$ cat src/rtl/ms_out_buff_pkg.sv
// ms_out_buff_pkg
// Shared types and sizing for the multiply/shift output buffer.
//   FTk_t : forward token  (v = valid, r = release, c = control flag, d = data)
//   BTk_t : backward token (t, v, c mirrored upstream; n = nack / stop firing)
//   SIZE_OUT_BUFF_MS : default number of buffer entries
//   PIPE_DEPTH_MS    : default maximum operations in flight upstream
package ms_out_buff_pkg;

    localparam int SIZE_OUT_BUFF_MS = 8;
    localparam int PIPE_DEPTH_MS    = 4;
    localparam int DATA_W           = 16;

    typedef struct packed {
        logic              v;
        logic              r;
        logic              c;
        logic [DATA_W-1:0] d;
    } FTk_t;

    typedef struct packed {
        logic t;
        logic v;
        logic c;
        logic n;
    } BTk_t;

endpackage

$ cat src/rtl/ms_buff_ram.sv
// ms_buff_ram
// Token storage for the output buffer: one synchronous write port and one
// asynchronous read port. Contents are not reset; validity is tracked by the
// pointers and occupancy count in the parent.
//   clock    : system clock
//   i_we     : write enable
//   i_waddr  : write address
//   i_wdata  : token written at i_waddr
//   i_raddr  : read address
//   o_rdata  : token stored at i_raddr (combinational)
module ms_buff_ram
    import ms_out_buff_pkg::*;
#(
    parameter int DEPTH = SIZE_OUT_BUFF_MS
) (
    input  logic                     clock,
    input  logic                     i_we,
    input  logic [$clog2(DEPTH)-1:0] i_waddr,
    input  FTk_t                     i_wdata,
    input  logic [$clog2(DEPTH)-1:0] i_raddr,
    output FTk_t                     o_rdata
);

    FTk_t r_mem [DEPTH];

    always_ff @(posedge clock) begin
        if (i_we) begin
            r_mem[i_waddr] <= i_wdata;
        end
    end

    assign o_rdata = r_mem[i_raddr];

endmodule

$ cat src/rtl/ms_out_buff.sv
// ms_out_buff
// In-order result buffer behind the variable-latency multiply/shift cluster.
// Results are captured as they leave the pipeline and replayed to the next
// element under the forward/backward token handshake. Space is reserved for
// every operation already fired into the pipeline, so upstream is told to
// stop firing early enough that no in-flight result ever finds the buffer full.
//   clock    : system clock
//   reset    : asynchronous, active-low reset
//   I_Active : module activation; low blocks pushes/pops and hides the head
//   I_Fired  : upstream issued one operation this cycle
//   I_FTk    : result token from upstream
//   O_FTk    : head-of-buffer token to downstream
//   I_BTk    : backward token from downstream (n = nack)
//   O_BTk    : backward token to upstream (n = stop firing)
//   O_Count  : occupied entries
//   O_Err    : sticky overflow / unmatched-result flag
module ms_out_buff
    import ms_out_buff_pkg::*;
#(
    parameter int SIZE_OUT_BUFF = SIZE_OUT_BUFF_MS,
    parameter int PIPE_DEPTH    = PIPE_DEPTH_MS
) (
    input  logic                               clock,
    input  logic                               reset,
    input  logic                               I_Active,
    input  logic                               I_Fired,
    input  FTk_t                               I_FTk,
    output FTk_t                               O_FTk,
    input  BTk_t                               I_BTk,
    output BTk_t                               O_BTk,
    output logic [$clog2(SIZE_OUT_BUFF+1)-1:0] O_Count,
    output logic                               O_Err
);

    localparam int PTR_W = $clog2(SIZE_OUT_BUFF);
    localparam int CNT_W = $clog2(SIZE_OUT_BUFF + 1);
    localparam int IFL_W = $clog2(PIPE_DEPTH + 1);
    // One extra bit holds Count + InFlight, which never exceeds 2*SIZE_OUT_BUFF.
    localparam int SUM_W = CNT_W + 1;

    logic [PTR_W-1:0] r_wr_ptr;
    logic [PTR_W-1:0] r_rd_ptr;
    logic [CNT_W-1:0] r_count;
    logic [IFL_W-1:0] r_inflight;
    logic             r_err;

    logic [CNT_W-1:0] w_count_nxt;
    logic [IFL_W-1:0] w_inflight_nxt;
    logic             w_err_nxt;
    logic             w_fire;
    logic             w_push_req;
    logic             w_push_ok;
    logic             w_pop;
    logic             w_full;
    logic             w_head_v;
    logic             w_release;
    logic             w_overflow;
    logic             w_unmatched;
    logic             w_stop;
    logic [SUM_W-1:0] w_reserved;
    FTk_t             w_head;

    ms_buff_ram #(
        .DEPTH (SIZE_OUT_BUFF)
    ) u_ram (
        .clock   (clock),
        .i_we    (w_push_ok),
        .i_waddr (r_wr_ptr),
        .i_wdata (I_FTk),
        .i_raddr (r_rd_ptr),
        .o_rdata (w_head)
    );

    assign w_fire     = I_Fired & I_Active;
    assign w_push_req = I_Active & I_FTk.v;
    assign w_full     = (r_count == CNT_W'(SIZE_OUT_BUFF));

    // The reset term keeps the head hidden for the whole reset pulse, not
    // just from the next edge on.
    assign w_head_v   = (r_count != '0) & I_Active & reset;
    assign w_pop      = w_head_v & ~I_BTk.n;

    // A pop in the same cycle frees the slot, so a push at full still fits.
    assign w_push_ok  = w_push_req & (~w_full | w_pop);
    assign w_overflow = w_push_req & w_full & ~w_pop;
    assign w_release  = w_pop & w_head.r;

    always_comb begin
        w_count_nxt = r_count;
        unique case ({w_push_ok, w_pop})
            2'b10:   w_count_nxt = r_count + CNT_W'(1);
            2'b01:   w_count_nxt = r_count - CNT_W'(1);
            default: w_count_nxt = r_count;
        endcase
    end

    // InFlight tracks operations fired but not yet returned. A result that
    // arrives with nothing outstanding is a protocol error; the counter holds
    // at zero rather than wrapping.
    always_comb begin
        w_inflight_nxt = r_inflight;
        w_unmatched    = w_push_req & (r_inflight == '0);
        if (w_release) begin
            // Releasing retires everything outstanding; a fire in the same
            // cycle belongs to the next batch and is still counted.
            w_inflight_nxt = w_fire ? IFL_W'(1) : '0;
        end else begin
            unique case ({w_fire, w_push_req})
                2'b10: begin
                    if (r_inflight != IFL_W'(PIPE_DEPTH)) begin
                        w_inflight_nxt = r_inflight + IFL_W'(1);
                    end
                end
                2'b01: begin
                    if (r_inflight != '0) begin
                        w_inflight_nxt = r_inflight - IFL_W'(1);
                    end
                end
                default: w_inflight_nxt = r_inflight;
            endcase
        end
    end

    assign w_err_nxt = r_err | w_overflow | w_unmatched;

    always_ff @(posedge clock or negedge reset) begin
        if (!reset) begin
            r_wr_ptr   <= '0;
            r_rd_ptr   <= '0;
            r_count    <= '0;
            r_inflight <= '0;
            r_err      <= 1'b0;
        end else begin
            if (w_push_ok) begin
                r_wr_ptr <= r_wr_ptr + PTR_W'(1);
            end
            if (w_pop) begin
                r_rd_ptr <= r_rd_ptr + PTR_W'(1);
            end
            r_count    <= w_count_nxt;
            r_inflight <= w_inflight_nxt;
            r_err      <= w_err_nxt;
        end
    end

    // Stop firing once stored plus reserved entries would fill the buffer.
    assign w_reserved = SUM_W'(r_count) + SUM_W'(r_inflight);
    assign w_stop     = (w_reserved >= SUM_W'(SIZE_OUT_BUFF)) | ~I_Active;

    always_comb begin
        O_FTk = '0;
        if (w_head_v) begin
            O_FTk   = w_head;
            O_FTk.v = 1'b1;
        end
    end

    always_comb begin
        O_BTk = '0;
        if (reset) begin
            O_BTk.t = I_BTk.t;
            O_BTk.v = I_BTk.v;
            O_BTk.c = I_BTk.c;
            O_BTk.n = w_stop;
        end
    end

    assign O_Count = r_count;
    assign O_Err   = r_err;

endmodule
$ cat config.mk
export PLATFORM = ihp-sg13g2
export DESIGN_NAME = ms_out_buff
export DESIGN_NICKNAME = d
export VERILOG_FILES = /design/src/rtl/ms_out_buff_pkg.sv /design/src/rtl/ms_buff_ram.sv /design/src/rtl/ms_out_buff.sv
export SDC_FILE = /design/constraint.sdc
export NUM_CORES = 1
export LEC_CHECK = 0
export BUFFER_PORTS_ARGS = -buffer_cell sg13g2_buf_1
export CORE_MARGIN = 20
export CORE_UTILIZATION = 55
export CTS_BUF_LIST = sg13g2_buf_16
export CTS_CLUSTER_SIZE = 6
export DETAILED_ROUTE_END_ITERATION = 10
export PLACE_DENSITY = 0.82
export REMOVE_ABC_BUFFERS = 1
export SETUP_SLACK_MARGIN = 0.05
export SYNTH_ARGS = -nofsm -noshare
export SYNTH_HDL_FRONTEND = slang
export SYNTH_SLANG_ARGS = --single-unit
$ cat constraint.sdc
create_clock -name clock -period 1.56 [get_ports clock]
set_input_delay 0.234 -clock clock [delete_from_list [all_inputs] [get_ports clock]]
set_output_delay 0.234 -clock clock [all_outputs]
set_load 0.01 [all_outputs]
==> qor.yml, run 1 <==
dieArea_sq_mm: 0.0397
dp.cells: 733
ioPinCount: 55
cp_slowest_cell: "dfrbpq_1"
worstSetupPathType: "register to output port"
whs_ns: 0.200
drt_iter0_drc: 268
place_ws_ns: 0.00918
use_metal3_pct: 12.2
hpwl_microns: 16800
clock-sinks: 158
n_tap_cell: 0
syn_area_sq_mm: 0.0140
hold_path_class: "input pin to register"
busiest_layer: "Metal2"
grt_use_metal4_pct: 0.0900
rsz0062_at_grt: "yes"
slew_viol_final: 0
ant_nets: 0
ys_ff_latch: 158
num-nets-final: 824
drv_cap: 0
first_global_vias: 5093
die_w_microns: 199
fmax_ghz: 0.695
wl_metal3_microns: 9960
drt-metal2-wl_microns: 14000
area_growth_pct: 26.2
drv_fanout: 1
final-setup-viol-count: 0
insertion_delay_ns: 0.29
ir_worst_vdd_mv: 12.2
clk_pin_slew_ns: 0.02
antenna_found_initial: 0
htree_levels: 5
vias: 4840
end_kind: "output port"
synth-seq-area-share_pct: 55.4
maxSlewHeadroom_pct: 90.6
hold_viol: 0
route.metal4.wl_microns: 573
worst_pin_slew_ns: 0.236
numCtsBuffers: 49
grt_max_degree: 17
cts_root_buffer: "buf_16"
clock_path_buffers: 3
viasPerCell: 6.07
setup_slack_ns: 0.120
port_buffers: 54
cp.arrival_ns: 1.21
min_period_ns: 1.44
status: "complete, but fails checks"
syn_avg_cell_area_sq_um: 25.7
power_w: 0.0193
finalClockSkew_ns: 0.00526
cts_tree: "done"
final_layout_size_suffix_gt1_share_pct: 13.2
grt.total_usage_pct: 8.26
num_rows: 41
start_kind: "register"
start_util_pct: 56.7
drt_pre_antenna_iters: 4
fin_cells: 797
grt_pass1_wl_microns: 37100
synth_warnings: 1
worstPathCellList: "nor4_2 -> or2_2 -> buf_2 -> a21oi_1 -> buf_1"
fp.coreArea_sq_mm: 0.0246
grt-ovfl-total: 0
r2r_setup_slack_ns: 0.14
route.detailed.drc: 0
power_density_mw_per_mm2: 1100
wl_per_cell_microns: 30.8
use_metal2_pct: 21.8
syn_inst: 543
fp.dieH_microns: 199
antenna_cells: 0
violations: "max-fanout violations"
synth.distinct_cells: 34
period_share_pct: 92.3
cp_slowest_stage_delay_ns: 0.22
finalWirelength_microns: 24500
critPathMaxFanout: 8
place_congestion: 0.485
required_ns: 1.33
p_leak_nw: 612
state kept, by name, indices dropped and copies added (netlist names):
name / flops
r_rd_ptr: 3
u_ram.r_mem: 144
O_Err: 1
r_wr_ptr: 3
O_Count: 4
r_inflight: 3
per-layer routing:
| metal | part of all wire [%] | up-vias |
|---|---|---|
| Metal5 | 0.020 | - |
| Metal4 | 2.3 | 2 |
| Metal3 | 41 | 105 |
| Metal2 | 57 | 2262 |
| Metal1 | - | 2471 |
logic make-up after synthesis:
group,count (synthesis),synth area share [%]
buffers and inverters,65,6.12
XOR/XNOR,8,0.831
AND/OR/NAND/NOR,93,6.16
multiplexers,183,28.9
flip-flops,158,55.4
other,1,0.0520
AO/OA/AOI/OAI,35,2.49
synthesized netlist by cell type, drive strengths merged:
master,instances,area [sq um]
and2,10,92.5
nor3,8,87.1
tiehi,1,7.26
nand4,1,10.9
a221oi,3,43.5
nand2,28,214
mux4,36,1370
xnor2,6,87.1
inv,6,32.7
nor2,7,50.8
nand3b,2,25.4
mux2,147,2670
a21oi,21,201
dfrbpq,158,7740
o21ai,9,81.6
and4,1,14.5
a22oi,2,21.7
nor2b,4,36.3
nand3,3,27.2
or3,2,25.4
buf,59,822
or4,1,14.5
or2,3,27.2
xor2,2,29.0
nor4,2,43.5
nand2b,21,191
final timing paths:
path | startpoint | end | depth (start not counted)
worst max-delay path | O_Count[1] | O_FTk[14] | 5
worst min-delay path | I_Fired | r_inflight[0] | 3
worst max register to register | O_Count[1] | u_ram.r_mem[6][2] | 7
worst min register to register | O_Err | O_Err | 1
max in group asynchronous | reset | r_wr_ptr[0] | 4
min in group asynchronous | reset | r_inflight[0] | 3
worst max-delay path, delay by kind of cell (launching register included):
kind,cells,cell delay (ns)
DFF,1,0.22
buffers and inverters,2,0.25
and+or+nand+nor,2,0.37
AOI/OAI and AO/OA,1,0.07
through the flow:
step / cell area (sq um) / setup TNS (ns) / utilization [%]
after detailed placement: 15100 / 0 / 61.5
after CTS: 17500 / 0 / 71.0
after global placement: 15100 / 0 / 61.5
final: 17600 / 0 / 71.6
after floorplan: 14200 / -16.49 / -
after global routing: 17600 / 0 / 71.6
cells in the final DEF, fill, tap and decap left out, types with 15 or more instances in the layout:
cell type	instances
a21oi_1	19
buf_1	79
buf_16	49
buf_2	17
buf_8	15
dfrbpq_1	154
mux2_1	147
mux4_1	36
nand2_1	25
nand2b_1	21
tiehi	144
final cells by class:
cell class	instances	area, sq um
sequential	158	7750
fill	929	7000
multi-input combinational	319	5370
clock buffer	49	2220
timing repair buffer	119	1200
tie	144	1050
inverter	6	32.7
clock inverter	2	10.9
report_power, final:
part / internal (W) / switching, W
combinational: 0.00268 / 0.00151
sequential: 0.00817 / 0.000831
clock: 0.00455 / 0.00161
repair_timing:
| item | 4_1_cts | 5_1_grt |
|---|---|---|
| hold buffers | 0 | 0 |
| pin swaps | 3 | 5 |
| resized for setup | 14 | 16 |
| gates cloned | 0 | 0 |
| setup endpoints to repair | 22 | 63 |
| setup buffers | 4 | 9 |
(Power assumes the default switching activity.)
==> run 2: changes to the inputs <==
--- a/config.mk
+++ b/config.mk
@@ -11,9 +11,11 @@
 export CTS_BUF_LIST = sg13g2_buf_16
 export CTS_CLUSTER_SIZE = 6
 export DETAILED_ROUTE_END_ITERATION = 10
+export MAX_ROUTING_LAYER = Metal4
 export PLACE_DENSITY = 0.82
 export REMOVE_ABC_BUFFERS = 1
 export SETUP_SLACK_MARGIN = 0.05
 export SYNTH_ARGS = -nofsm -noshare
 export SYNTH_HDL_FRONTEND = slang
+export SYNTH_HIERARCHICAL = 1
 export SYNTH_SLANG_ARGS = --single-unit
==> run 2 against run 1 <==
Net effect:
- the flow still finishes with violations (max-fanout violations)
- utilization decreased by 0.18 points
- critical path type unchanged
- clock power about the same
- sequential share of layout area increased by 0.083 points
- total power increased by 1.4%
- largest power group unchanged
- non-clock buffer count decreased by 8
- synthesized cell count decreased by 5.0%
- wire length increased by 0.82%
- area after synthesis decreased by 0.17%
- cell count decreased by 3.3%
- highest routed layer is now Metal4
- clock-buffer cell count unchanged
- setup slack got worse by 0.030 ns
- register-to-register slack got worse by 0.02 ns
==> qor.yml, run 2 <==
status: "complete, but fails checks"
violations: "max-fanout violations"
critPathMaxFanout: 8  # unchanged
min_period_ns: 1.47  # +0.0301 ns
vias: 4680  # -3.3%
cp_slowest_cell: "mux4_1"
p_sw_w: 0.00399  # +0.93%
start_kind: "register"
htree_levels: 5  # unchanged
rsz0062_at_grt: "yes"
power_density_mw_per_mm2: 1120  # +1.7%
cpMostUsedCell: "buf_8"
p_leak_nw: 610  # -0.34%
wl_per_cell_microns: 32.1  # +4.2%
finalClockSkew_ns: 0.00338  # -0.00188 ns
ant_nets: 0  # unchanged
antenna_cells: 0  # unchanged
p_sw_share_pct: 20.3  # -0.10 points
antenna_found_initial: 0  # unchanged
power.share.sequential_pct: 45.7  # -0.8 points
dp.cells: 715  # -2.5%
grt-ovfl-total: 0  # unchanged
ir_worst_vdd_mv: 12.2  # +0.54%
finalWirelength_microns: 24700  # +0.82%
cp-startpoint: "r_rd_ptr[2]"
final-setup-viol-count: 0  # unchanged
end_kind: "output port"
syn_inst: 516  # -5.0%
n_tap_cell: 0  # unchanged
cts_root_buffer: "buf_16"
first_global_vias: 5159  # +1.3%
p_comb_share_pct: 22.9  # +1.3 points
port_buffers: 54  # unchanged
intPower_w: 0.0156  # +1.6%
required_ns: 1.33  # about the same
area_growth_pct: 26.1  # about the same
maxSlewHeadroom_pct: 89.8  # -0.76 points
hold_buffers: 0  # unchanged
final_core_util_pct: 71.4  # -0.18 points
start_util_pct: 56.6  # -0.096 points
crit_family: "multiplexers"
drt_iter0_drc: 192  # -28%
grt.total_usage_pct: 11.8  # +3.6 points
slew_viol_final: 0  # unchanged
dieArea_sq_mm: 0.0397  # -0.13%
top_register: "u_ram/r_mem"
drv_fanout: 1  # unchanged
worst_hold_startpoint: "I_FTk[8]"
grt_max_degree: 17  # unchanged
wl_metal3_microns: 10500  # +5.6%
fp.dieH_microns: 199  # about the same
grt_pass1_wl_microns: 37900  # +2.3%
largest_register_ffs: 144  # unchanged
final_layout_size_suffix_gt1_share_pct: 14.0  # +0.83 points
layout_common_cells: "157 x dfrbpq_1, 155 x mux2_1, 144 x tiehi"
clock-sinks: 158  # unchanged
crit_buf_inv: 3  # +1
synth_warnings: 4  # +3
layout_commonest_cell: "dfrbpq_1"
num_rows: 41  # unchanged
fin_cells: 771  # -3.3%
drt_pre_antenna_iters: 4  # unchanged
cp_slowest_stage_delay_ns: 0.24  # +0.02 ns
worst_pin_slew_ns: 0.255  # +0.0190 ns
hold_viol: 0  # unchanged
period_share_pct: 94.2  # +1.9 points
viasPerCell: 6.07  # about the same
hold_path_class: "input pin to register"
num-nets-final: 798  # -3.2%
fp.coreArea_sq_mm: 0.0246  # unchanged
rr_worst_depth: 7  # unchanged
clock_path_buffers: 3  # unchanged
r2r-start: "O_Count[0]"
numCtsBuffers: 49  # unchanged
syn_area_sq_mm: 0.0139  # -0.17%
power_frac_clock_pct: 31.3  # -0.5 points
hold_depth: 2  # -1
die_w_microns: 199  # about the same
cp_num_cells: 6  # +1
syn_avg_cell_area_sq_um: 27.0  # +5.1%
hpwl_microns: 17100  # +1.9%
cts_tree: "done"
worstPathCellList: "buf_8 -> buf_8 -> mux4_1 -> mux2_1 -> and2_1 -> buf_1"
worstSetupPathType: "register to output port"
insertion_delay_ns: 0.29  # about the same
fmax_ghz: 0.680  # -2.0%
drt-metal2-wl_microns: 13600  # -2.7%
place_congestion: 0.603  # +24%
route.metal4.wl_microns: 593  # +3.5%
cp.arrival_ns: 1.24  # +0.03 ns
clk_pin_slew_ns: 0.02  # about the same
route.detailed.drc: 0  # unchanged
drv_cap: 0  # unchanged
ioPinCount: 55  # unchanged
run 2: cell count changes in the layout (fill, tap and decap cells not counted), moves of 4 or more:
cell	change
buf_8	-6
nand2b_1	-17
buf_1	-9
and2_1	+15
xor2_1	+4
mux2_2	+10
nand2_1	-17
a21o_1	+4
a21oi_1	-13
mux2_1	+8
buf_2	+8
run 2: area by class of cell:
class	count	area, sq um
clock inverters	2	10.9
tie cells	144	1050
flip-flops and latches	158	7740
fillers	957	7050
clock buffers	49	2220
repair buffers	111	1110
inverters	5	27.2
multi-input cells	302	5420
run 2: worst paths after layout:
check,endpoint,slack [ns]
max,O_FTk[6],0.09
min,u_ram/r_mem[3][8],0.24
min reg2reg,O_Err,0.28
min in group asynchronous,r_inflight[0],0.38
max reg2reg,u_ram/r_mem[6][5],0.12
max in group asynchronous,r_wr_ptr[2],0.73
run 2: metrics by stage:
step                      hold WS, ns  instance area [sq um]  TNS [ns]  power (W)  setup WS, ns
after global routing            0.232                  17600         0     0.0203        0.0142
after detailed placement        0.274                  15100   -0.0232     0.0132       -0.0162
final                           0.239                  17600         0     0.0196        0.0903
after floorplan                 0.283                  14200    -29.37     0.0122        -0.525
after global placement          0.276                  15100         0     0.0130        0.0349
after CTS                       0.209                  17500         0     0.0196        0.0313
run 2: repair_timing:
| action | CTS | global route |
|---|---|---|
| setup endpoints to repair | 18 | 18 |
| gates resized for setup | 16 | 13 |
| pin swaps | 2 | 0 |
| gates cloned | 0 | 0 |
| setup buffers | 5 | 0 |
run 2: layer usage:
layer / vias to the layer above / track usage [%] / part of all wire (%)
Metal3: 96 / 13.2 / 43
Metal5: - / - / 0
Metal4: 0 / 0.0677 / 2.4
Metal1: 2399 / - / -
Metal2: 2185 / 21.9 / 55
run 2: power by group through the flow:
stage          logic, W  clock network, W  registers [W]
5_1_grt         0.00480           0.00636        0.00913
3_5_place_dp    0.00422                 0        0.00899
4_1_cts         0.00445           0.00617        0.00898
6_report        0.00450           0.00615        0.00898
2_1_floorplan   0.00322                 0        0.00897
3_3_place_gp    0.00411                 0        0.00890
==> run 3: changes to the inputs <==
--- a/config.mk
+++ b/config.mk
@@ -11,11 +11,11 @@
 export CTS_BUF_LIST = sg13g2_buf_16
 export CTS_CLUSTER_SIZE = 6
 export DETAILED_ROUTE_END_ITERATION = 10
+export GPL_ROUTABILITY_DRIVEN = 1
 export MAX_ROUTING_LAYER = Metal4
-export PLACE_DENSITY = 0.82
+export PLACE_DENSITY_LB_ADDON = 0.3
 export REMOVE_ABC_BUFFERS = 1
 export SETUP_SLACK_MARGIN = 0.05
 export SYNTH_ARGS = -nofsm -noshare
 export SYNTH_HDL_FRONTEND = slang
-export SYNTH_HIERARCHICAL = 1
 export SYNTH_SLANG_ARGS = --single-unit
==> run 3 against run 2 <==
Net effect:
- clock skew is 0.0018 ns higher
- register-to-register slack better by 0.04 ns
- largest power group unchanged
- clock-buffer cell count is the same
- sequential power about the same
- the flow still finishes with violations (max-fanout violations)
- highest routed layer unchanged
- critical path depth did not move
- critical path type unchanged
==> qor.yml, run 3 (synthesis gave the netlist of run 1 again) <==
regArea_sq_mm: 0.00775  # about the same
route.detailed.drc: 0  # unchanged
drt-metal2-wl_microns: 13800  # +1.5%
ir_worst_vdd_mv: 21.9  # +79%
cpMostUsedCell: "buf_1"
status: "complete, but fails checks"
clock-sinks: 158  # unchanged
largest_register_ffs: 144  # unchanged
fillCellCount: 962  # +0.52%
grt.total_usage_pct: 11.5  # -0.31 points
viasPerCell: 5.95  # -2.0%
start_util_pct: 56.7  # +0.096 points
reg2reg_to: "u_ram.r_mem[3][13]"
drv_fanout: 1  # unchanged
fp.dieH_microns: 199  # about the same
finalClockSkew_ns: 0.00519  # +0.00181 ns
n_tap_cell: 0  # unchanged
end_kind: "output port"
cp_slowest_cell: "dfrbpq_2"
hold_path_class: "input pin to register"
die_w_microns: 199  # about the same
hold_buffers: 0  # unchanged
p_leak_nw: 596  # -2.3%
fmax_ghz: 0.683  # +0.41%
dp.cells: 740  # +3.5%
ant_nets: 0  # unchanged
rsz0062_at_grt: "yes"
antenna_found_initial: 0  # unchanged
multi_input_area_sq_mm: 0.00539  # -0.64%
finalWirelength_microns: 24600  # -0.52%
whs_ns: 0.209  # -0.0299 ns
setup_slack_ns: 0.0963  # +0.00599 ns
htree_levels: 5  # unchanged
worstPathCellList: "buf_16 -> buf_1 -> mux4_1 -> nand2_1 -> a21oi_2 -> buf_1"
final_core_util_pct: 72.1  # +0.76 points
worst_pin_slew_ns: 0.273  # +0.0183 ns
required_ns: 1.33  # about the same
top_layer_used: "Metal4"
worst_hold_startpoint: "I_Fired"
hold_viol: 0  # unchanged
first_global_vias: 5188  # +0.56%
placedInstanceArea_sq_mm: 0.0152  # +0.43%
num_rows: 41  # unchanged
ioPinCount: 55  # unchanged
area_growth_pct: 27.2
fin_cells: 806  # +4.5%
drt_iter0_drc: 233  # +21%
maxSlewHeadroom_pct: 89.1  # -0.73 points
drv_cap: 0  # unchanged
worstSetupPathType: "register to output port"
numCtsBuffers: 49  # unchanged
hold_depth: 3  # +1
power_density_mw_per_mm2: 1090  # -2.1%
period_share_pct: 93.8  # -0.38 points
port_buffers: 54  # unchanged
min_period_ns: 1.46  # -0.00599 ns
clk_pin_slew_ns: 0.02  # about the same
r2r_setup_slack_ns: 0.16  # +0.04 ns
cp_slowest_stage_delay_ns: 0.25  # about the same
violations: "max-fanout violations"
top_register: "u_ram.r_mem"
place_congestion: 0.635  # +5.4%
layout_common_cells: "154 x dfrbpq_1, 147 x mux2_1, 144 x tiehi"
cts_root_buffer: "buf_16"
cts_tree: "done"
wl_metal3_microns: 10400  # -1.4%
clock_path_buffers: 3  # unchanged
drt_pre_antenna_iters: 4  # unchanged
fp.coreArea_sq_mm: 0.0246  # unchanged
final-setup-viol-count: 0  # unchanged
hpwl_microns: 17000  # -0.62%
rr_worst_depth: 6  # -1
num-nets-final: 833  # +4.4%
grt-ovfl-total: 0  # unchanged
grt_pass1_wl_microns: 37200  # -2.0%
route.metal4.wl_microns: 413  # -30%
start_kind: "register"
min_to: "r_inflight[0]"
layout_commonest_cell: "dfrbpq_1"
critPathMaxFanout: 6  # -2
grt_max_degree: 17  # unchanged
dieArea_sq_mm: 0.0397  # +0.13%
slew_viol_final: 0  # unchanged
insertion_delay_ns: 0.29  # about the same
place_ws_ns: 0.0948  # +0.111 ns
cp.arrival_ns: 1.23  # about the same
wl_per_cell_microns: 30.5  # -4.8%
r2r-start: "O_Count[3]"
antenna_cells: 0  # unchanged
final_layout_size_suffix_gt1_share_pct: 13.4  # -0.61 points
vias: 4793  # +2.4%
fin_area_sq_mm: 0.0178  # +1.1%
[run 3: cell count changes in the layout (fill, tap and decap cells not counted), moves of 4 or more]
| cell | previous run | this run |
|---|---|---|
| mux2_1 | 155 | 147 |
| buf_2 | 25 | 18 |
| nand2_1 | 8 | 25 |
| xor2_1 | 6 | 2 |
| a21o_1 | 4 | 0 |
| and2_1 | 24 | 9 |
| buf_4 | 5 | 9 |
| mux2_2 | 10 | 0 |
| nand2b_1 | 4 | 21 |
| a21oi_2 | 0 | 6 |
| a21oi_1 | 6 | 15 |
| buf_1 | 70 | 87 |
[run 3: report_power, final]
part,internal [W],switching (W),total [W]
combinational,0.00274,0.00152,0.00427
sequential,0.00817,0.000798,0.00897
clock,0.00455,0.00164,0.00619
[run 3: timing repair]
action	in CTS	in global routing
resized for setup	7	26
pin swaps	1	4
setup endpoints to repair	17	58
setup buffers	0	15
[run 3: cell type report]
| class | count | area share (%) |
|---|---|---|
| Clock buffer | 49 | 12.5 |
| Clock inverter | 2 | 0.0613 |
| Inverter | 6 | 0.184 |
| Multi-Input combinational cell | 319 | 30.3 |
| Sequential cell | 158 | 43.6 |
| Tie cell | 144 | 5.88 |
| Timing Repair Buffer | 128 | 7.44 |
[run 3: metal layers]
layer	up-vias	global-route usage, %
Metal2	2238	21.4
Metal3	69	12.7
Metal4	0	0.0675
Metal5	-	-
Metal1	2486	-
[run 3: critical path: cells and delay by family (launching register included)]
family | cells | cell delay, ns
buffers and inverters | 3 | 0.31
muxes | 1 | 0.23
and+or+nand+nor | 1 | 0.06
DFF | 1 | 0.25
AOI/OAI and AO/OA | 1 | 0.08
[run 3: worst max-delay path by stage]
stage,to,from,cells after the start
4_1_cts,O_FTk[16],r_rd_ptr[0],5
3_5_place_dp,u_ram.r_mem[1][5],I_Active,7
5_1_grt,O_FTk[9],r_rd_ptr[0],5
6_report,O_FTk[2],r_rd_ptr[0],6
2_1_floorplan,r_inflight[0],r_rd_ptr[0],5
3_3_place_gp,u_ram.r_mem[1][14],I_Active,7
[run 3: stage by stage]
stage          setup TNS (ns)  power [W]
2_1_floorplan          -16.49     0.0120
6_report                    0     0.0194
5_1_grt                     0     0.0201
3_3_place_gp                0     0.0128
4_1_cts                     0     0.0193
3_5_place_dp                0     0.0130
